--- src/rtl/fp64_acc_pkg.sv ---
// Shared types and helpers for the fp64 vector-sum sequencer: FSM encoding,
// fp64 exponent field constants and the input sanitiser.
package fp64_acc_pkg;

  typedef enum logic [1:0] {
    FEED     = 2'd0,
    FLUSH    = 2'd1,
    WAIT_SUM = 2'd2,
    EMIT     = 2'd3
  } state_t;

  localparam int               FP64_EXP_LSB     = 52;
  localparam int               FP64_EXP_W       = 11;
  localparam logic [10:0]      FP64_EXP_SPECIAL = 11'h7FF;

  function automatic logic [FP64_EXP_W-1:0] fp64_exp(input logic [63:0] d);
    return d[FP64_EXP_LSB +: FP64_EXP_W];
  endfunction

  // A zero exponent covers +/-0 and every denormal; all of them become +0.0.
  function automatic logic [63:0] fp64_sanitise(input logic [63:0] d);
    if (fp64_exp(d) == '0) return 64'h0;
    return d;
  endfunction

endpackage

--- src/rtl/fp64_vec_sum_ctrl.sv ---
// Job sequencer in front of the fp64 accumulator: streams elements, flushes the
// accumulator on tlast and emits one tagged sum per vector. Optional: FP64_SPECIAL_FLAG_EN.
module fp64_vec_sum_ctrl
  import fp64_acc_pkg::*;
#(
  parameter int CNT_WIDTH      = 16,
  parameter int ID_WIDTH       = 8,
  parameter int TIMEOUT_CYCLES = 1024
) (
  input  logic                 clk,
  input  logic                 rstn,
  input  logic [63:0]          s_tdata,
  input  logic                 s_tvalid,
  input  logic                 s_tlast,
  output logic                 s_tready,
  output logic [63:0]          acc_tdata,
  output logic                 acc_tvalid,
  input  logic                 acc_tready,
  output logic                 clr_valid,
  input  logic                 clr_ready,
  input  logic [63:0]          sum_tdata,
  input  logic                 sum_tvalid,
  output logic                 sum_tready,
  output logic [63:0]          r_tdata,
  output logic                 r_tvalid,
  input  logic                 r_tready,
  output logic [ID_WIDTH-1:0]  r_id,
  output logic [CNT_WIDTH-1:0] r_count,
  output logic                 r_err
`ifdef FP64_SPECIAL_FLAG_EN
  ,
  output logic                 r_special
`endif
);

  localparam int                TMR_W    = $clog2(TIMEOUT_CYCLES);
  localparam logic [TMR_W-1:0]  TMR_LOAD = TMR_W'(TIMEOUT_CYCLES - 1);

  state_t               r_state;
  logic [CNT_WIDTH-1:0] r_cnt;
  logic [ID_WIDTH-1:0]  r_vid;
  logic [63:0]          r_sum;
  logic                 r_res_err;
  logic [TMR_W-1:0]     r_tmr;

  logic w_beat;
  logic w_emit_done;

  assign w_beat      = (r_state == FEED) && s_tvalid && acc_tready;
  assign w_emit_done = (r_state == EMIT) && r_tready;

  assign s_tready   = (r_state == FEED) && acc_tready;
  assign acc_tvalid = (r_state == FEED) && s_tvalid;
  assign acc_tdata  = fp64_sanitise(s_tdata);
  assign clr_valid  = (r_state == FLUSH);
  assign sum_tready = (r_state == WAIT_SUM);
  assign r_tvalid   = (r_state == EMIT);
  assign r_tdata    = r_sum;
  assign r_id       = r_vid;
  assign r_count    = r_cnt;
  assign r_err      = r_res_err;

  // NOTE: all state updates use non-blocking assignments so every register
  // samples pre-edge values; reset is synchronous to match the rest of the codebase.
  always_ff @(posedge clk) begin
    if (!rstn) begin
      r_state   <= FEED;
      r_cnt     <= '0;
      r_vid     <= '0;
      r_sum     <= '0;
      r_res_err <= 1'b0;
      r_tmr     <= '0;
    end else begin
      case (r_state)
        FEED: begin
          if (w_beat) begin
            if (r_cnt != '1) r_cnt <= r_cnt + 1'b1;
            if (s_tlast) r_state <= FLUSH;
          end
        end
        FLUSH: begin
          if (clr_ready) begin
            r_state <= WAIT_SUM;
            r_tmr   <= TMR_LOAD;
          end
        end
        WAIT_SUM: begin
          // A sum arriving on the final timer cycle still takes priority.
          if (sum_tvalid) begin
            r_sum     <= sum_tdata;
            r_res_err <= 1'b0;
            r_state   <= EMIT;
          end else if (r_tmr == '0) begin
            r_sum     <= '0;
            r_res_err <= 1'b1;
            r_state   <= EMIT;
          end else begin
            r_tmr <= r_tmr - 1'b1;
          end
        end
        EMIT: begin
          if (r_tready) begin
            r_vid   <= r_vid + 1'b1;
            r_cnt   <= '0;
            r_state <= FEED;
          end
        end
        default: r_state <= FEED;
      endcase
    end
  end

`ifdef FP64_SPECIAL_FLAG_EN
  logic r_spec;

  always_ff @(posedge clk) begin
    if (!rstn)                                             r_spec <= 1'b0;
    else if (w_emit_done)                                  r_spec <= 1'b0;
    else if (w_beat && fp64_exp(s_tdata) == FP64_EXP_SPECIAL) r_spec <= 1'b1;
  end

  assign r_special = r_spec;
`endif

endmodule

--- config.mk ---
export PLATFORM = ihp-sg13g2
export DESIGN_NAME = fp64_vec_sum_ctrl
export DESIGN_NICKNAME = d
export VERILOG_FILES = /design/src/rtl/fp64_acc_pkg.sv /design/src/rtl/fp64_vec_sum_ctrl.sv
export SDC_FILE = /design/constraint.sdc
export NUM_CORES = 1
export LEC_CHECK = 0
export BUFFER_PORTS_ARGS = -buffer_cell sg13g2_buf_1
export CAP_MARGIN = 10
export CORE_ASPECT_RATIO = 1.4
export CORE_MARGIN = 20
export CORE_UTILIZATION = 48
export CTS_CLUSTER_DIAMETER = 50
export CTS_CLUSTER_SIZE = 4
export DETAILED_ROUTE_END_ITERATION = 8
export PLACE_DENSITY = 0.81
export SLEW_MARGIN = 5
export SYNTH_ARGS = -nofsm -noshare
export SYNTH_HDL_FRONTEND = slang
export SYNTH_SLANG_ARGS = --single-unit
--- constraint.sdc ---
create_clock -name clk -period 1.61 [get_ports clk]
set_input_delay 0.161 -clock clk [delete_from_list [all_inputs] [get_ports clk]]
set_output_delay 0.161 -clock clk [all_outputs]
set_load 0.02 [all_outputs]
--- ihp-sg13g2_excerpts/config.mk ---
# From ihp-sg13g2/config.mk (excerpt)
# The design's config.mk overrides what is set with ?=.
export DONT_USE_CELLS += \
sg13g2_lgcp_1 \
sg13g2_sighold \
sg13g2_slgcp_1 \
sg13g2_dfrbp_2
export IO_PLACER_V ?= Metal2
export IO_PLACER_H ?= Metal3
export CORE_MARGIN ?= 17.5
export PLACE_DENSITY ?= 0.65
export MIN_ROUTING_LAYER    ?= Metal2
export MAX_ROUTING_LAYER    ?= Metal5
--- ihp-sg13g2_excerpts/tech.lef ---
# From ihp-sg13g2/lef/sg13g2_tech.lef (excerpt)
LAYER Metal1
  TYPE ROUTING ;
  DIRECTION HORIZONTAL ;
  PITCH 0.42 ;
  WIDTH 0.16 ;
END Metal1
LAYER Metal2
  TYPE ROUTING ;
  DIRECTION VERTICAL ;
  PITCH 0.48 ;
  WIDTH 0.20 ;
END Metal2
LAYER Metal3
  TYPE ROUTING ;
  DIRECTION HORIZONTAL ;
  PITCH 0.42 ;
  WIDTH 0.20 ;
END Metal3
LAYER Metal4
  TYPE ROUTING ;
  DIRECTION VERTICAL ;
  PITCH 0.48 ;
  WIDTH 0.20 ;
END Metal4
LAYER Metal5
  TYPE ROUTING ;
  DIRECTION HORIZONTAL ;
  PITCH 0.42 ;
  WIDTH 0.20 ;
END Metal5
# From ihp-sg13g2/lef/sg13g2_stdcell.lef (excerpt)
SITE CoreSite
  CLASS CORE ;
  SIZE 0.48 BY 3.78 ;
END CoreSite
--- ihp-sg13g2_excerpts/setRC.tcl ---
# From ihp-sg13g2/setRC.tcl (excerpt)
# kohm/um and pF/um, for estimates until the routed wires are extracted.
set_layer_rc -layer Metal2 -resistance 2.53519E-03 -capacitance 1.69121E-04
set_layer_rc -layer Metal3 -resistance 1.54329E-03 -capacitance 1.82832E-04
set_layer_rc -layer Metal4 -resistance 6.31424E-04 -capacitance 1.66454E-04
set_layer_rc -layer Metal5 -resistance 6.84051E-04 -capacitance 8.57431E-05
set_wire_rc -signal -resistance 2.07259E-03 -capacitance 1.73072E-04
set_wire_rc -clock -resistance 2.48603E-03 -capacitance 1.44812E-04
--- ihp-sg13g2_excerpts/cells.lib ---
/* Excerpt of the cell library that the flow read, with its values unchanged. It holds, for a
   selection of cell families, the type with the most instances after synthesis (run 1). It also
   covers part of the worst setup path after layout (run 1). Some of that path's arcs have their
   delay table, in full. The other tables are samples, cut to their first index points. Everything
   else is left out. */
/* ihp-sg13g2/lib/sg13g2_stdcell_typ_1p20V_25C.lib */
library (sg13g2_stdcell_typ_1p20V_25C) {
  delay_model : table_lookup;
  capacitive_load_unit (1,pf);
  leakage_power_unit : "1pW";
  time_unit : "1ns";
  voltage_unit : "1V";
  nom_temperature : 25;
  nom_voltage : 1.2;
  operating_conditions (sg13g2_stdcell_typ_1p20V_25C) {
    process : 1;
    temperature : 25;
    voltage : 1.2;
  }
  power_lut_template (POWER_7x7ds1) {
    variable_1 : input_transition_time;
    variable_2 : total_output_net_capacitance;
  }
  lu_table_template (TIMING_DELAY_7x7ds1) {
    variable_1 : input_net_transition;
    variable_2 : total_output_net_capacitance;
  }
  power_lut_template (passive_POWER_7x1ds1) {
    variable_1 : input_transition_time;
  }
  cell (sg13g2_a22oi_1) {
    area : 10.8486;
    cell_leakage_power : 138.865;
    pin (Y) {
      direction : "output";
      function : "!((A1*A2)+(B1*B2))";
      max_capacitance : 0.3;
      internal_power () {
        related_pin : "B2";
        rise_power (POWER_7x7ds1) {
          index_1 ("0.0186, 0.0966, 0.174");
          index_2 ("0.001, 0.0234, 0.039");
          values ( \
            "0.00281697, 0.00308297, 0.00307013", \
            "0.0025287, 0.00283682, 0.00290259", \
            "0.00258575, 0.00281569, 0.0028064" \
          );
        }
      }
    }
    pin (A1) {
      direction : "input";
      capacitance : 0.00310361;
    }
    pin (A2) {
      direction : "input";
      capacitance : 0.00309569;
    }
    pin (B1) {
      direction : "input";
      capacitance : 0.00303787;
    }
    pin (B2) {
      direction : "input";
      capacitance : 0.00301539;
    }
  }
  cell (sg13g2_buf_1) {
    area : 7.2576;
    pin (X) {
      direction : "output";
      function : "A";
      max_capacitance : 0.3;
      timing () {
        related_pin : "A";
        timing_sense : positive_unate;
        timing_type : combinational;
        cell_rise (TIMING_DELAY_7x7ds1) {
          index_1 ("0.0186, 0.0966, 0.174, 0.3294, 0.6408, 1.263, 2.5074");
          index_2 ("0.001, 0.0234, 0.039, 0.0648, 0.108, 0.18, 0.3");
          values ( \
            "0.0497009, 0.115315, 0.158891, 0.230819, 0.350969, 0.551218, 0.884669", \
            "0.0829743, 0.149228, 0.192875, 0.26469, 0.385024, 0.585176, 0.91895", \
            "0.103788, 0.170779, 0.214343, 0.286279, 0.406452, 0.606907, 0.940268", \
            "0.132908, 0.202704, 0.246186, 0.317797, 0.437829, 0.63809, 0.971759", \
            "0.172056, 0.249008, 0.292117, 0.363637, 0.483223, 0.683356, 1.01661", \
            "0.224761, 0.315172, 0.358203, 0.429152, 0.5489, 0.747993, 1.08054", \
            "0.295565, 0.406667, 0.45348, 0.525325, 0.64542, 0.845755, 1.1786" \
          );
        }
      }
    }
    pin (A) {
      direction : "input";
      capacitance : 0.00226339;
    }
  }
  cell (sg13g2_dfrbpq_1) {
    area : 48.9888;
    cell_leakage_power : 510.516;
    pin (Q) {
      direction : "output";
      function : "IQ";
      max_capacitance : 0.3;
      timing () {
        related_pin : "CLK";
        timing_sense : non_unate;
        timing_type : rising_edge;
        cell_rise (TIMING_DELAY_7x7ds1) {
          index_1 ("0.0186, 0.0966, 0.174, 0.3294, 0.6408, 1.263, 2.5074");
          index_2 ("0.001, 0.0234, 0.039, 0.0648, 0.108, 0.18, 0.3");
          values ( \
            "0.156312, 0.221556, 0.264872, 0.336742, 0.456284, 0.655461, 0.98727", \
            "0.193883, 0.259702, 0.303134, 0.374646, 0.494267, 0.693571, 1.02603", \
            "0.219552, 0.28525, 0.328671, 0.400172, 0.519756, 0.718981, 1.05283", \
            "0.258003, 0.323679, 0.367198, 0.438686, 0.558207, 0.75734, 1.0894", \
            "0.313349, 0.378983, 0.422406, 0.494019, 0.613563, 0.812697, 1.14462", \
            "0.389671, 0.455303, 0.498808, 0.570266, 0.689911, 0.889149, 1.22102", \
            "0.492522, 0.55849, 0.601935, 0.673454, 0.793027, 0.992345, 1.32417" \
          );
        }
      }
    }
    pin (CLK) {
      direction : "input";
      capacitance : 0.00276968;
      internal_power () {
        rise_power (passive_POWER_7x1ds1) {
          index_1 ("0.0186, 0.0966, 0.174");
          values ( \
            "0.0110468, 0.0106605, 0.0106869" \
          );
        }
      }
    }
    pin (D) {
      direction : "input";
      capacitance : 0.00141962;
    }
    pin (RESET_B) {
      direction : "input";
      capacitance : 0.00508666;
    }
    ff (IQ,IQN) {
      clear : "RESET_B'";
      clocked_on : "CLK";
      next_state : "D";
    }
  }
  cell (sg13g2_nand2_1) {
    area : 7.2576;
    pin (Y) {
      direction : "output";
      function : "!(A*B)";
      max_capacitance : 0.3;
      timing () {
        related_pin : "A";
        timing_sense : negative_unate;
        timing_type : combinational;
        cell_fall (TIMING_DELAY_7x7ds1) {
          index_1 ("0.0186, 0.0966, 0.174, 0.3294, 0.6408, 1.263, 2.5074");
          index_2 ("0.001, 0.0234, 0.039, 0.0648, 0.108, 0.18, 0.3");
          values ( \
            "0.0301493, 0.124142, 0.187883, 0.29313, 0.469409, 0.762919, 1.25192", \
            "0.0529312, 0.165599, 0.230177, 0.335584, 0.511926, 0.805905, 1.2946", \
            "0.0657727, 0.201198, 0.27019, 0.377409, 0.55381, 0.84744, 1.33675", \
            "0.083334, 0.257155, 0.338092, 0.455491, 0.636576, 0.930417, 1.41947", \
            "0.108238, 0.339725, 0.442995, 0.58445, 0.789091, 1.09727, 1.58804", \
            "0.142924, 0.458353, 0.594399, 0.778627, 1.03151, 1.38982, 1.91688", \
            "0.191579, 0.617376, 0.80621, 1.05328, 1.38733, 1.84044, 2.47157" \
          );
        }
      }
    }
    pin (A) {
      direction : "input";
      capacitance : 0.00288593;
    }
    pin (B) {
      direction : "input";
      capacitance : 0.00297812;
    }
  }
  cell (sg13g2_nor2_1) {
    area : 7.2576;
    cell_leakage_power : 82.9235;
    pin (Y) {
      direction : "output";
      function : "!(A+B)";
      max_capacitance : 0.3;
    }
    pin (A) {
      direction : "input";
      capacitance : 0.00304068;
    }
    pin (B) {
      direction : "input";
      capacitance : 0.00291906;
    }
  }
}
== Word-level counts from Yosys, hierarchy flattened ==
Cells that the tools add are included.

* Bits in registers: 101
* Input port bits: 136
* Output and inout bits: 158
* Logic and storage cells: 57

* Add/sub/neg operators: 3
* Eq/ne operators: 12
* Mux-type cells: 22
* Reduce and logical (&&, ||, !) cells: 14

{| class="wikitable"
|+ Operator list
! kind !! count
|-
| $mux W64 || 4
|-
| $mux W16 || 3
|-
| $pmux W16 S2 || 1
|-
| $mux W10 || 3
|-
| $pmux W10 S2 || 1
|-
| $add A16 B1 Y16 const B || 1
|-
| $ne A16 B16 Y1 const B || 1
|-
| $mux W2 || 6
|-
| $logic_not A11 Y1 || 1
|-
| $logic_not A10 Y1 || 1
|-
| $sub A10 B1 Y10 const B || 1
|-
| $add A8 B1 Y8 const B || 1
|-
| $ne A2 B2 Y1 const B || 4
|-
| $pmux W2 S4 || 1
|-
| $reduce_and A4 Y1 || 2
|-
| $ne A2 B1 Y1 const B || 3
|-
| $reduce_bool A2 Y1 || 3
|-
| $reduce_and A5 Y1 || 1
|-
| $eq A2 B2 Y1 const B || 2
|-
| $reduce_and A2 Y1 || 2
|-
| $logic_and A1 B1 Y1 || 3
|-
| $mux W1 || 3
|-
| $ne A3 B2 Y1 const B || 1
|-
| $eq A2 B1 Y1 const B || 1
|-
| $logic_not A2 Y1 || 1
|}

== Logic depth before layout (Yosys ltp) ==
Gate-level depths: netlist (run 1).

* Depth after elaboration: 5
* Gate-level depth with buffers: 10
* Mapped depth without buffers: 5

== Least setup slack after synthesis (run 1) ==
No wires, ideal clock.

* Path type: reg2reg
* From: register r_cnt[0] (netlist: r_count[0])
* To: register r_cnt[13] (netlist: r_count[13])
* Setup time: 0.138 ns
* Data arrival time: 1.207 ns
* Required time: 1.472 ns
* Path slack: 0.265 ns
* Cell stages (with the launch flop): 9
* Path buffers: 3
* Clock period less this slack: 1.345 ns
* Cell sequence: dfrbpq_1 buf_16 nand4_1 buf_4 or2_1 buf_4 nor3_2 mux2_2 a221oi_1

* Longest elaborated chain between the ends: 4
* Elaborated cells on any way between the ends: 7
* Those cells by class: add/sub (1); eq/ne (2); mux (3); reduce/logical (1)

{| class="wikitable"
|+ RTL lines
! element !! RTL line !! source
|-
| from (decl) || fp64_vec_sum_ctrl.sv:40 || <nowiki>logic [CNT_WIDTH-1:0] r_cnt;</nowiki>
|-
| from (signal assigned) || fp64_vec_sum_ctrl.sv:77 || <nowiki>if (r_cnt != '1) r_cnt <= r_cnt + 1'b1;</nowiki>
|-
| $add A16 B1 Y16 || fp64_vec_sum_ctrl.sv:77 ||
|-
| $mux W16 || fp64_vec_sum_ctrl.sv:77 ||
|-
| $mux W16 || fp64_vec_sum_ctrl.sv:76 || <nowiki>if (w_beat) begin</nowiki>
|-
| $pmux W16 S2 || fp64_vec_sum_ctrl.sv:74 || <nowiki>case (r_state)</nowiki>
|}

Parallel ways exist; a longest one is shown, timed or not. The select of a mux whose other input is x is not followed.
A chain may end at the register's enable or synchronous reset.

== Worst setup path in the final report (run 1) ==
* From: register r_state[1]
* To: output port r_tvalid

* Longest elaborated chain between the ends: 1

{| class="wikitable"
|+ RTL lines
! element !! RTL line !! source
|-
| from (decl) || fp64_vec_sum_ctrl.sv:39 || <nowiki>state_t r_state;</nowiki>
|-
| from (signal assigned) || fp64_vec_sum_ctrl.sv:67 || <nowiki>r_state <= FEED;</nowiki>
|-
| from (signal assigned) || fp64_vec_sum_ctrl.sv:78 || <nowiki>if (s_tlast) r_state <= FLUSH;</nowiki>
|-
| from (signal assigned) || fp64_vec_sum_ctrl.sv:83 || <nowiki>r_state <= WAIT_SUM;</nowiki>
|-
| $eq A2 B2 Y1 || fp64_vec_sum_ctrl.sv:57 || <nowiki>assign r_tvalid = (r_state == EMIT);</nowiki>
|-
| to (decl) || fp64_vec_sum_ctrl.sv:25 || <nowiki>output logic r_tvalid,</nowiki>
|}

Every way passes these cells.

== Cells and area after synthesis (run 1), for the excerpt's cell types ==
{| class="wikitable"
|+ Instances and area
! library cell !! count !! total area (um^2)
|-
| dfrbpq_1 || 101 || 4,947.9
|-
| nor2_1 || 90 || 653.2
|-
| a22oi_1 || 65 || 705.2
|-
| buf_1 || 31 || 225.0
|-
| nand2_1 || 19 || 137.9
|-
| types not in the excerpt (31) || 259 || 2,794.2
|-
| total || 565 || 9,463.3
|}

== Cell delays on the worst setup path of the routed design (run 1) ==
Extracted parasitics: loads include the wires, and delays are computed at the effective capacitance, not at the whole load.

* Path type: reg2out
* Launch clock arrival: 0.2930 ns

{| class="wikitable"
|+ Arc by arc
! library cell !! pins !! edges !! wire delay to the input (ns) !! slew at the input (ns) !! fanout !! output load (pF) !! cell delay (ns)
|-
| dfrbpq_1 || CLK->Q || rise->rise || 0.0000 || 0.0289 || 6 || 0.0227 || 0.2243
|-
| buf_1 || A->X || rise->rise || 0.0003 || 0.0988 || 4 || 0.0167 || 0.1300
|-
| nand2_1 || A->Y || rise->fall || 0.0001 || 0.0767 || 5 || 0.0226 || 0.1508
|-
| inv_1 || A->Y || fall->rise || 0.0002 || 0.1461 || 3 || 0.0105 || 0.0896
|-
| buf_1 || A->X || rise->rise || 0.0000 || 0.0718 || 8 || 0.0454 || 0.1988
|-
| buf_1 || A->X || rise->rise || 0.0019 || 0.1898 || 1 || 0.0244 || 0.1765
|}

* Data arrival time: 1.2659 ns
* Required time: 1.4490 ns
* Path slack: 0.1831 ns

==> impl_results.md, run 1 <==
- Final worst path period need: 1.427 ns
- Worst hold path class: in2reg
- FMAX: 700.8 MHz
- Commonest non-fill, non-tap cells in the layout: buf_1 (352), dfrbpq_1 (101), tiehi (101)
- CP startpoint kind: flop
- Reg2Reg Depth: 5
- Largest cells by area after synthesis: dfrbpq_1 (52%), a22oi_1 (7.5%), nor2_1 (6.9%), and2_1 (6.1%), buf_8 (4.0%)
- Final GP Congestion: 0.6873
- Synth top area share: 52.28%
- Synth Register Bits: 101
- Period utilisation layout: 88.63%
- WL Metal2: 13910 um
- CP max stage cell: dfrbpq_1
- Drt wl/cell: 25.91 um
- Clock Path Buffers: 2
- ANT nets after route: 0
- Starting Density: 49.32%
- Number of fill cells: 1009
- Outcome: finished, violations left
- Critical path arrival: 1.27 ns
- H-tree levels: 4
- CTS clk-pin slew, worst paths: 0.03 ns
- Kind of critical path: reg2out
- CP max stage delay: 0.22 ns
- Synth cell types: 36
- Final Max Tran Viols: 0
- Post-DR vias/cell: 5.381
- R2r setup slk: 0.22 ns
- Pins over their fanout limit: 1
- Largest net degree at the start of global routing: 17
- Vias: 5343
- Worst Clk Skew: 0.003617 ns
- Hold depth: 3
- Commonest non-fill, non-tap cell in the layout: buf_1
- Share of layout cells above drive strength 1: 3.424%
- Maxcap violations: 0
- Worst VDD drop: 10.94 mV
- I/O Buffers: 293
- Die area: 0.03271 sq mm
- DP Area: 0.01204 sq mm
- NumNets Final: 1120
- TritonCTS Buffers: 17
- Synth Cell Area: 0.009466 sq mm
- Final hold violations: 0
- Die Wd: 158.7 um
- Area delta synth->final: 35.79%
- Num rows: 43
- GRT Util Overall: 10.50%
- CP Cell Sequence: buf_1 > nand2_1 > inv_1 > buf_1 > buf_1
- Reg2reg end: r_count[13]
- Setup WS post-layout: 0.1831 ns
- CP delay by family, top: buffers and inverters
- Routed length on Metal4: 1260 um
- Detailed placer's ending HPWL: 22280 um
- Slew headroom: 88.90%
- Hold Buf Count CTS: 0
- Crit-path most repeated cell: buf_1
- Leading area contributor after synthesis: dfrbpq_1
- TAP cells: 0
- Critical Path End Type: output pin
- DRC viols: 0
- RR Startpoint: r_count[1]
- LEAKAGE: 454.7 nW
- N_diodes: 0
- Pre-CTS setup slack: 0.2406 ns
- Post-CTS Setup Repair Bufs: 0
- Core area: 0.01919 sq mm
- Slew @ Worst Pin: 0.2783 ns
- DRT Wirelength: 25730 um
- GRT overflow: 0
- Buf/Inv on CP: 4
- DR iter-0 viols: 305
- CTS tree: built
- Pwr Density: 488.4 mW/mm^2
- IO Count: 294
- CP required: 1.45 ns
- Vias in the first global route: 5218
- First-pass GRT wire length: 38230 um
- CP max FO: 8
- Design area: 0.01285 sq mm
- Min-delay src: sum_tdata[62]
- RSZ-0062 raised after global routing: no
- Setup TNS: 0 ns
- Post-synthesis sequential area ratio: 52.28%
- Syn Area/Cell: 16.75 sq um
- Die height: 206.2 um
- Initial antenna violation count: 0
- Cell count after synthesis: 565
- Clock Latency Late Sink: 0.29 ns
- YS warnings: 1
- Hold Crit Endpoint: r_tdata[62]
- Metal3 WL: 10560 um
- Setup-failing EPs final: 0
- Clock Tree Root: buf_8
- Clk sinks: 101
- Post-cts resize count: 0
- Initial DRT Pass Iterations: 4
- Failing checks: fanout limit
worst register-to-register path, delay by kind of cell, from the launching register on:
| family | cells | stage delay [ns] |
|---|---|---|
| mux | 1 | 0.21 |
| flops | 1 | 0.25 |
| compound gates | 1 | 0.14 |
| simple gates | 3 | 0.65 |
worst max path at each step:
stage               start          end  cells after the start
5_1_grt        r_state[1]     r_tvalid                      5
2_1_floorplan  r_count[0]  r_count[13]                      8
4_1_cts        r_state[1]     r_tvalid                      5
6_report       r_state[1]     r_tvalid                      5
3_5_place_dp   r_state[1]  r_count[10]                      7
3_3_place_gp   r_state[1]  r_count[10]                      7
cell type report:
class / count / area (sq um) / area share (%)
Inverter: 22 / 121.6 / 0.9458
Clock buffer: 17 / 749.3 / 5.830
Timing Repair Buffer: 360 / 2647 / 20.60
Multi-Input combinational cell: 381 / 3594 / 27.96
Sequential cell: 101 / 4948 / 38.50
Clock inverter: 11 / 59.88 / 0.4658
Tie cell: 101 / 733.0 / 5.703
synth_stat cells:
| master | number |
|---|---|
| buf_8 | 16 |
| nand2b_1 | 3 |
| mux2_2 | 1 |
| and3_1 | 5 |
| nor4_1 | 4 |
| o21ai_1 | 28 |
| xnor2_1 | 2 |
| nor2_2 | 4 |
| dfrbpq_1 | 101 |
| nand2_1 | 19 |
| nor3_2 | 1 |
| a21oi_1 | 21 |
| buf_1 | 31 |
| a21o_1 | 2 |
| tiehi | 1 |
| inv_2 | 1 |
| mux2_1 | 1 |
| or2_1 | 2 |
| and2_1 | 64 |
| a22oi_1 | 65 |
| or4_1 | 1 |
| nand3_1 | 17 |
| nor4_2 | 1 |
| buf_16 | 1 |
| buf_2 | 5 |
| buf_4 | 7 |
| inv_1 | 21 |
| nor2b_1 | 1 |
| a21oi_2 | 1 |
| and4_1 | 4 |
| nand4_1 | 8 |
| xor2_1 | 6 |
| nor3_1 | 21 |
| a221oi_1 | 8 |
| nand3b_1 | 1 |
| nor2_1 | 90 |
registers in the layout (all words and copies together), names as in the netlist:
name,flops
r_err,1
r_state,2
r_tmr,10
r_tdata,64
r_id,8
r_count,16
where the power goes:
group | switching, mW | internal, mW
Combinational | 0.340 | 0.198
Sequential | 0.0296 | 3.48
Clock | 0.723 | 1.51
Total | 1.09 | 5.18
metrics by stage:
stage	power (mW)	hold WS, ns	util (%)	cells
floorplan	3.902	0.2894	-	665
global placement	4.064	0.2899	62.75	965
detailed placement	4.073	0.2892	62.75	965
CTS	6.312	0.03923	66.97	993
global route	6.465	0.03650	66.97	993
finish	6.278	0.05813	66.97	993
kinds of logic (layout without fill, tap and decap cells):
kind of cell	after synthesis	count (layout)	synth area share, %
AO/OA/AOI/OAI	125	125	13.80
buffers and inverters	82	410	9.682
XOR/XNOR	8	8	1.227
AND/OR/NAND/NOR	246	246	22.53
multiplexers	2	2	0.4026
flip-flops	101	101	52.28
other	1	101	0.07669
layer usage:
metal	vias to the layer above	GRT usage, %	part of all wire [%]
Metal3	173	15.44	41
Metal2	2406	28.26	54
Metal5	-	0	0
Metal4	0	0	4.9
Metal1	2764	-	-
(Power assumes the default switching activity.)
==> run 2: changes to the inputs <==
--- a/config.mk
+++ b/config.mk
@@ -5,15 +5,16 @@
 export SDC_FILE = /design/constraint.sdc
 export NUM_CORES = 1
 export LEC_CHECK = 0
+export ABC_AREA = 1
 export BUFFER_PORTS_ARGS = -buffer_cell sg13g2_buf_1
 export CAP_MARGIN = 10
-export CORE_ASPECT_RATIO = 1.4
+export CORE_ASPECT_RATIO = 1.5
 export CORE_MARGIN = 20
-export CORE_UTILIZATION = 48
+export CORE_UTILIZATION = 47
 export CTS_CLUSTER_DIAMETER = 50
 export CTS_CLUSTER_SIZE = 4
 export DETAILED_ROUTE_END_ITERATION = 8
-export PLACE_DENSITY = 0.81
+export PLACE_DENSITY = 0.94
 export SLEW_MARGIN = 5
 export SYNTH_ARGS = -nofsm -noshare
 export SYNTH_HDL_FRONTEND = slang
==> run 2 against run 1 <==
  * The flow finishes with violations (fanout limit, setup timing)
  * Sequential share of layout area down 0.26 points
  * Critical path depth up 7
  * Sequential cell count unchanged
  * Die area down 2.4%
  * Sequential power up 19%
  * Clock skew up 0.0033 ns
  * Critical path type is now reg2reg
==> impl_results.md, run 2 <==
- Register area: 0.004957 sq mm (+0.18%)
- RSZ-0062 raised after global routing: yes
- Vias: 5192 (-2.8%)
- DRC viols: 0 (unchanged)
- H-tree levels: 4 (unchanged)
- Die area: 0.03194 sq mm (-2.4%)
- NumNets Final: 1142 (+2.0%)
- ANT nets after route: 0 (unchanged)
- Hold slack: 0.05742 ns (-0.0007109 ns)
- First-pass GRT wire length: 36970 um (-3.3%)
- Kind of critical path: reg2reg
- Commonest non-fill, non-tap cell in the layout: buf_1
- Clock Tree Root: buf_8
- Share of layout cells above drive strength 1: 8.177% (+4.8 points)
- Final worst path period need: 1.622 ns (+0.1946 ns)
- Clock Path Buffers: 2 (unchanged)
- Multi-input logic area: 0.003406 sq mm (-5.2%)
- Clk sinks: 101 (unchanged)
- Pwr Density: 679.5 mW/mm^2 (+39%)
- Slew @ Worst Pin: 0.2374 ns (-0.04089 ns)
- Cell count after synthesis: 565 (unchanged)
- Area delta synth->final: 44.67%
- Synth top cells by count: nor2_1 (103), dfrbpq_1 (101), a22oi_1 (64), nor2b_1 (59), nand2_1 (41)
- TAP cells: 0 (unchanged)
- Number of flip-flops in the largest register: 64 (unchanged)
- Die Wd: 152.7 um (-3.7%)
- DP Area: 0.01198 sq mm (-0.57%)
- Most numerous cell in the Yosys netlist: nor2_1
- Crit-path most repeated cell: nor3_2
- Die height: 209.1 um (+1.4%)
- CP required: 1.79 ns (+0.34 ns)
- Worst hold path class: in2reg
- Post-synthesis sequential area ratio: 55.23% (+2.9 points)
- Drt wl/cell: 25.14 um (-3.0%)
- Period utilisation layout: 100.7% (+12 points)
- CP max stage delay: 0.19 ns (-0.03 ns)
- Initial antenna violation count: 0 (unchanged)
- N_diodes: 0 (unchanged)
- Levels on crit path: 12 (+7)
- CTS clk-pin slew, worst paths: 0.03 ns (about the same)
- Hold depth: 3 (unchanged)
- Number of fill cells: 896 (-11%)
- DRT Wirelength: 25510 um (-0.84%)
- LEAKAGE: 437.5 nW (-3.8%)
- Final Max Tran Viols: 0 (unchanged)
- Failing checks: fanout limit, setup timing
- CP Cell Sequence: nand2_2 > nor3_2 > nand4_1 > nor3_2 > nand4_1 > nor3_2 > nand3_1 > nand2_2 > buf_8 > nor2b_1 > nor2b_1 > nor2_1
- FMAX: 616.7 MHz (-12%)
- TritonCTS Buffers: 17 (unchanged)
- Largest net degree at the start of global routing: 17 (unchanged)
- Final hold violations: 0 (unchanged)
- Post-DR vias/cell: 5.115 (-4.9%)
- I/O Buffers: 293 (unchanged)
- Setup-failing EPs final: 7 (+7)
- Synth top area share: 55.23% (+2.9 points)
- Initial DRT Pass Iterations: 4 (unchanged)
- Most used flip-flop cell after synthesis: dfrbpq_1
- Core area: 0.01868 sq mm (-2.7%)
- Clock Latency Late Sink: 0.30 ns (about the same)
- Critical Path End Type: flop
- Hold Buf Count CTS: 0 (unchanged)
- Design area: 0.01296 sq mm (+0.86%)
- Synth Register Bits: 101 (unchanged)
- Synth cell types: 26 (-28%)
- Buf/Inv on CP: 1 (-3)
- GRT Util Overall: 10.40% (-0.11 points)
- Total Power: 8.810 mW (+40%)
- Setup WS post-layout: -0.01150 ns (-0.1946 ns)
- IO Count: 294 (unchanged)
- Synth Cell Area: 0.008961 sq mm (-5.3%)
- CP max FO: 4 (-4)
- Pins over their fanout limit: 1 (unchanged)
- Starting Density: 47.97% (-1.3 points)
- DR iter-0 viols: 260 (-15%)
- Syn Area/Cell: 15.86 sq um (-5.3%)
- CP delay by family, top: simple AND/OR/NAND/NOR gates
- GRT overflow: 0 (unchanged)
- Worst VDD drop: 26.76 mV (+140%)
- Largest cells by area after synthesis: dfrbpq_1 (55%), nor2_1 (8.3%), a22oi_1 (7.7%), nor2b_1 (6.0%), nand2_1 (3.3%)
- Maxcap violations: 0 (unchanged)
- CP max stage cell: dfrbpq_2
- Num rows: 44 (+2.3%)
- Outcome: finished, violations left
- CP startpoint kind: flop
- Reg2Reg Depth: 12 (+7)
- Worst Clk Skew: 0.006917 ns (+0.003300 ns)
- Final GP Congestion: 0.6277 (-8.7%)
- YS warnings: 1 (unchanged)
- Critical path arrival: 1.80 ns (+0.53 ns)
- CTS tree: built
- Detailed placer's ending HPWL: 21760 um (-2.3%)
- Slew headroom: 90.53% (+1.6 points)
- Vias in the first global route: 4991 (-4.4%)
- Leading area contributor after synthesis: dfrbpq_1
- Commonest non-fill, non-tap cells in the layout: buf_1 (353), tiehi (101), nor2_1 (97)
run 2: per-layer routing:
metal	up-vias	GRT usage [%]	wire (um)
Metal5	-	0	0
Metal4	0	0.5353	991
Metal3	143	15.05	10400
Metal2	2312	27.51	14120
Metal1	2737	-	-
run 2: worst paths after layout:
path                 from  slack [ns]          end
min          sum_tdata[5]        0.06   r_tdata[5]
max reg2reg    r_count[1]       -0.01  r_count[13]
min reg2reg       r_id[7]        0.29      r_id[7]
max            r_count[1]       -0.01  r_count[13]
run 2: cells by family after synthesis:
| kind of cell | synth area share (%) |
|---|---|
| other | 0.08101 |
| AND/OR/NAND/NOR | 25.36 |
| AO/OA/AOI/OAI | 11.74 |
| flip-flops | 55.23 |
| buffers and inverters | 7.595 |
run 2: final cells by class:
class	count	area share [%]
inverters	40	1.791
repair buffers	370	21.81
multi-input cells	375	26.27
tie cells	101	5.654
flip-flops and latches	101	38.24
clock inverters	11	0.4619
clock buffers	17	5.780
run 2: power by group:
part	total (mW)	internal (mW)	switching (mW)
combinational	2.41	0.930	1.48
sequential	4.16	3.97	0.186
clock	2.24	1.51	0.733
total	8.81	6.41	2.40
run 2: stage by stage:
| stage | cells | worst slack [ns] | TNS, ns | util (%) |
|---|---|---|---|---|
| after floorplan | 665 | 0.01686 | 0 | - |
| after global placement | 982 | 0.06682 | 0 | 64.10 |
| after detailed placement | 982 | 0.01113 | 0 | 64.10 |
| after CTS | 1010 | 0.001154 | 0 | 68.43 |
| after global routing | 1015 | -0.1346 | -1.838 | 69.40 |
| final | 1015 | -0.01150 | -0.04747 | 69.40 |
run 2: repair_timing:
item                                    in CTS  in global routing
gates resized for setup                      0                 34
setup buffers                                0                  5
endpoints found under the setup margin       0                 85
run 2: worst register-to-register path, stage by stage (launching register included):
cell	delay, ns
dfrbpq_2	0.19
nand2_2	0.06
nor3_2	0.12
nand4_1	0.17
nor3_2	0.14
nand4_1	0.17
nor3_2	0.15
nand3_1	0.18
nand2_2	0.10
buf_8	0.10
nor2b_1	0.03
nor2b_1	0.06
nor2_1	0.04
==> run 3: changes to the inputs <==
--- a/config.mk
+++ b/config.mk
@@ -14,6 +14,7 @@
 export CTS_CLUSTER_DIAMETER = 50
 export CTS_CLUSTER_SIZE = 4
 export DETAILED_ROUTE_END_ITERATION = 8
+export MAX_ROUTING_LAYER = Metal4
 export PLACE_DENSITY = 0.94
 export SLEW_MARGIN = 5
 export SYNTH_ARGS = -nofsm -noshare
==> run 3 against run 2 <==
  * The flow still finishes with violations (fanout limit, setup timing)
  * Combinational power decreased by 3%
  * Final cell count unchanged
  * Utilization decreased by 0.17 points
  * Critical endpoint unchanged
  * Largest power group unchanged
  * Highest routed layer unchanged
==> impl_results.md, run 3 (synthesis results as in run 2) <==
- Number of fill cells: 898 (+0.22%)
- I/O Buffers: 293 (unchanged)
- ANT nets after route: 0 (unchanged)
- Drt wl/cell: 25.11 um (-0.11%)
- Hold Crit Endpoint: r_tdata[5]
- Inst Count DP: 982 (unchanged)
- Largest net degree at the start of global routing: 17 (unchanged)
- Vias in the first global route: 5025 (+0.68%)
- Register share of total power: 47.6% (+0.4 points)
- Reg2Reg Depth: 12 (unchanged)
- GRT overflow: 0 (unchanged)
- Internal Dissipation: 6.363 mW (-0.76%)
- DP Area: 0.01198 sq mm (unchanged)
- DRT Wirelength: 25490 um (-0.11%)
- Final worst path period need: 1.630 ns (+0.008437 ns)
- Period utilisation layout: 101.2% (+0.52 points)
- Register area: 0.004957 sq mm (unchanged)
- Core area: 0.01868 sq mm (unchanged)
- Detailed placer's ending HPWL: 21760 um (unchanged)
- Vias: 5185 (-0.13%)
- Levels on crit path: 12 (unchanged)
- CP required: 1.79 ns (about the same)
- Worst VDD drop: 26.83 mV (+0.27%)
- N_diodes: 0 (unchanged)
- CP startpoint kind: flop
- Starting Density: 47.97% (unchanged)
- Design area: 0.01293 sq mm (-0.24%)
- DR iter-0 viols: 267 (+2.7%)
- CP max stage cell: dfrbpq_2
- Commonest non-fill, non-tap cell in the layout: buf_1
- Worst Clk Skew: 0.007008 ns (+0.00009107 ns)
- NumNets Final: 1142 (unchanged)
- Final hold violations: 0 (unchanged)
- Metal3 Use GR: 15.04% (about the same)
- FMAX: 613.5 MHz (-0.52%)
- CP Cell Sequence: nand2_2 > nor3_2 > nand4_1 > nor3_2 > nand4_1 > nor3_2 > nand3_1 > nand2_2 > buf_8 > nor2b_1 > nor2b_1 > nor2_1
- Clk sinks: 101 (unchanged)
- Outcome: finished, violations left
- Setup WS post-layout: -0.01994 ns (-0.008438 ns)
- Reg2reg end: r_count[13]
- Hold Buf Count CTS: 0 (unchanged)
- Worst hold path class: in2reg
- Critical Path End Type: flop
- Sw frac: 27.23% (about the same)
- Clock Path Buffers: 2 (unchanged)
- Initial antenna violation count: 0 (unchanged)
- Final GP Congestion: 0.7906 (+26%)
- CP delay by family, top: simple AND/OR/NAND/NOR gates
- Critical path arrival: 1.81 ns (about the same)
- Clock Latency Late Sink: 0.30 ns (about the same)
- Part of the power in the clock network: 25.6% (+0.2 points)
- TritonCTS Buffers: 17 (unchanged)
- Die area: 0.03194 sq mm (unchanged)
- CP max stage delay: 0.19 ns (about the same)
- LEAKAGE: 438.4 nW (+0.20%)
- R2r setup slk: -0.02 ns (about the same)
- Maxcap violations: 0 (unchanged)
- NetSw: 2.381 mW (-0.69%)
- Kind of critical path: reg2reg
- Clock Tree Root: buf_8
- Buf/Inv on CP: 1 (unchanged)
- DRC viols: 0 (unchanged)
- Total Power: 8.745 mW (-0.74%)
- Share of layout cells above drive strength 1: 8.177% (unchanged)
- Die Wd: 152.7 um (unchanged)
- Number of flip-flops in the largest register: 64 (unchanged)
- Part of the power in combinational logic: 26.8% (-0.6 points)
- Failing checks: fanout limit, setup timing
- Initial DRT Pass Iterations: 4 (unchanged)
- First-pass GRT wire length: 36920 um (-0.14%)
- Slew headroom: 90.48% (about the same)
- TAP cells: 0 (unchanged)
- Pwr Density: 676.1 mW/mm^2 (-0.50%)
- Commonest non-fill, non-tap cells in the layout: buf_1 (353), tiehi (101), nor2_1 (97)
- CTS tree: built
- Multi-input logic area: 0.003406 sq mm (unchanged)
- Num rows: 44 (unchanged)
- Die height: 209.1 um (unchanged)
- Hold depth: 3 (unchanged)
- CTS clk-pin slew, worst paths: 0.03 ns (about the same)
- GRT Util Overall: 14.44% (+4.0 points)
- CP max FO: 4 (unchanged)
- Area delta synth->final: 44.32%
- Metal2 usage: 27.55% (+0.042 points)
- H-tree levels: 4 (unchanged)
- GR peak layer: Metal2
- Min-delay src: sum_tdata[5]
- Final Max Tran Viols: 0 (unchanged)
- Non-filler cells in the finished layout: 1015 (unchanged)
- Post-DR vias/cell: 5.108 (-0.13%)
- Crit-path most repeated cell: nor3_2
- Pins over their fanout limit: 1 (unchanged)
- Slew @ Worst Pin: 0.2387 ns (+0.001317 ns)
- RSZ-0062 raised after global routing: yes
- Setup-failing EPs final: 8 (+1)
- RR Startpoint: r_count[1]
- Metal4 Usage GRT: 0.5353% (unchanged)
- IO Count: 294 (unchanged)
## run 3: changes by cell type in the layout (fill, tap and decap cells not counted)
cell	before	now
buf_4	3	4
buf_16	17	16
## run 3: metal layers
| layer | routed length, um | vias to the layer above |
|---|---|---|
| Metal1 | - | 2737 |
| Metal2 | 13860 | 2277 |
| Metal3 | 10400 | 171 |
| Metal4 | 1227 | 0 |
| Metal5 | 0 | - |
## run 3: what timing repair did
item                                    in CTS  in global routing
endpoints found under the setup margin       0                 85
hold endpoints to repair                     0                  0
gates resized for setup                      0                 32
setup buffers                                0                  5
## run 3: layout make-up
type	instances	area share, %
Clock buffer	17	5.794
Clock inverter	11	0.4630
Inverter	40	1.796
Multi-Input combinational cell	375	26.33
Sequential cell	101	38.33
Tie cell	101	5.668
Timing Repair Buffer	370	21.62
## run 3: how the worst max path moves through the flow
| stage | start | end | slack, ns |
|---|---|---|---|
| after floorplan | r_count[1] | r_count[0] | 0.02 |
| after global placement | r_count[3] | r_count[13] | 0.07 |
| after detailed placement | r_tmr[0] | r_tdata[63] | 0.01 |
| after CTS | r_count[3] | r_count[2] | 0.001 |
| after global routing | r_count[1] | r_count[13] | -0.13 |
| final | r_count[1] | r_count[13] | -0.02 |
## run 3: worst register-to-register path, delay by kind of cell, from the launching register on
kind	cells	stage delay [ns]
buffers and inverters	1	0.10
flip-flops	1	0.19
AND/OR/NAND/NOR	11	1.23
## run 3: power by group through the flow
| stage | clock [mW] | sequential (mW) | combinational, mW |
|---|---|---|---|
| 6_report | 2.24 | 4.16 | 2.34 |
| 5_1_grt | 2.37 | 4.19 | 2.56 |
| 4_1_cts | 2.29 | 4.15 | 2.21 |
| 3_5_place_dp | 0 | 4.18 | 2.19 |
| 3_3_place_gp | 0 | 4.16 | 2.13 |
| 2_1_floorplan | 0 | 4.31 | 1.34 |
## run 3: stage by stage
step	utilization (%)	setup slack (ns)	hold WS [ns]	TNS, ns
finish	69.23	-0.01994	0.05796	-0.07400
global route	69.23	-0.1349	0.02545	-1.801
CTS	68.43	0.001154	0.03100	0
detailed placement	64.10	0.01113	0.2790	0
global placement	64.10	0.06682	0.2740	0
floorplan	-	0.01686	0.2817	0
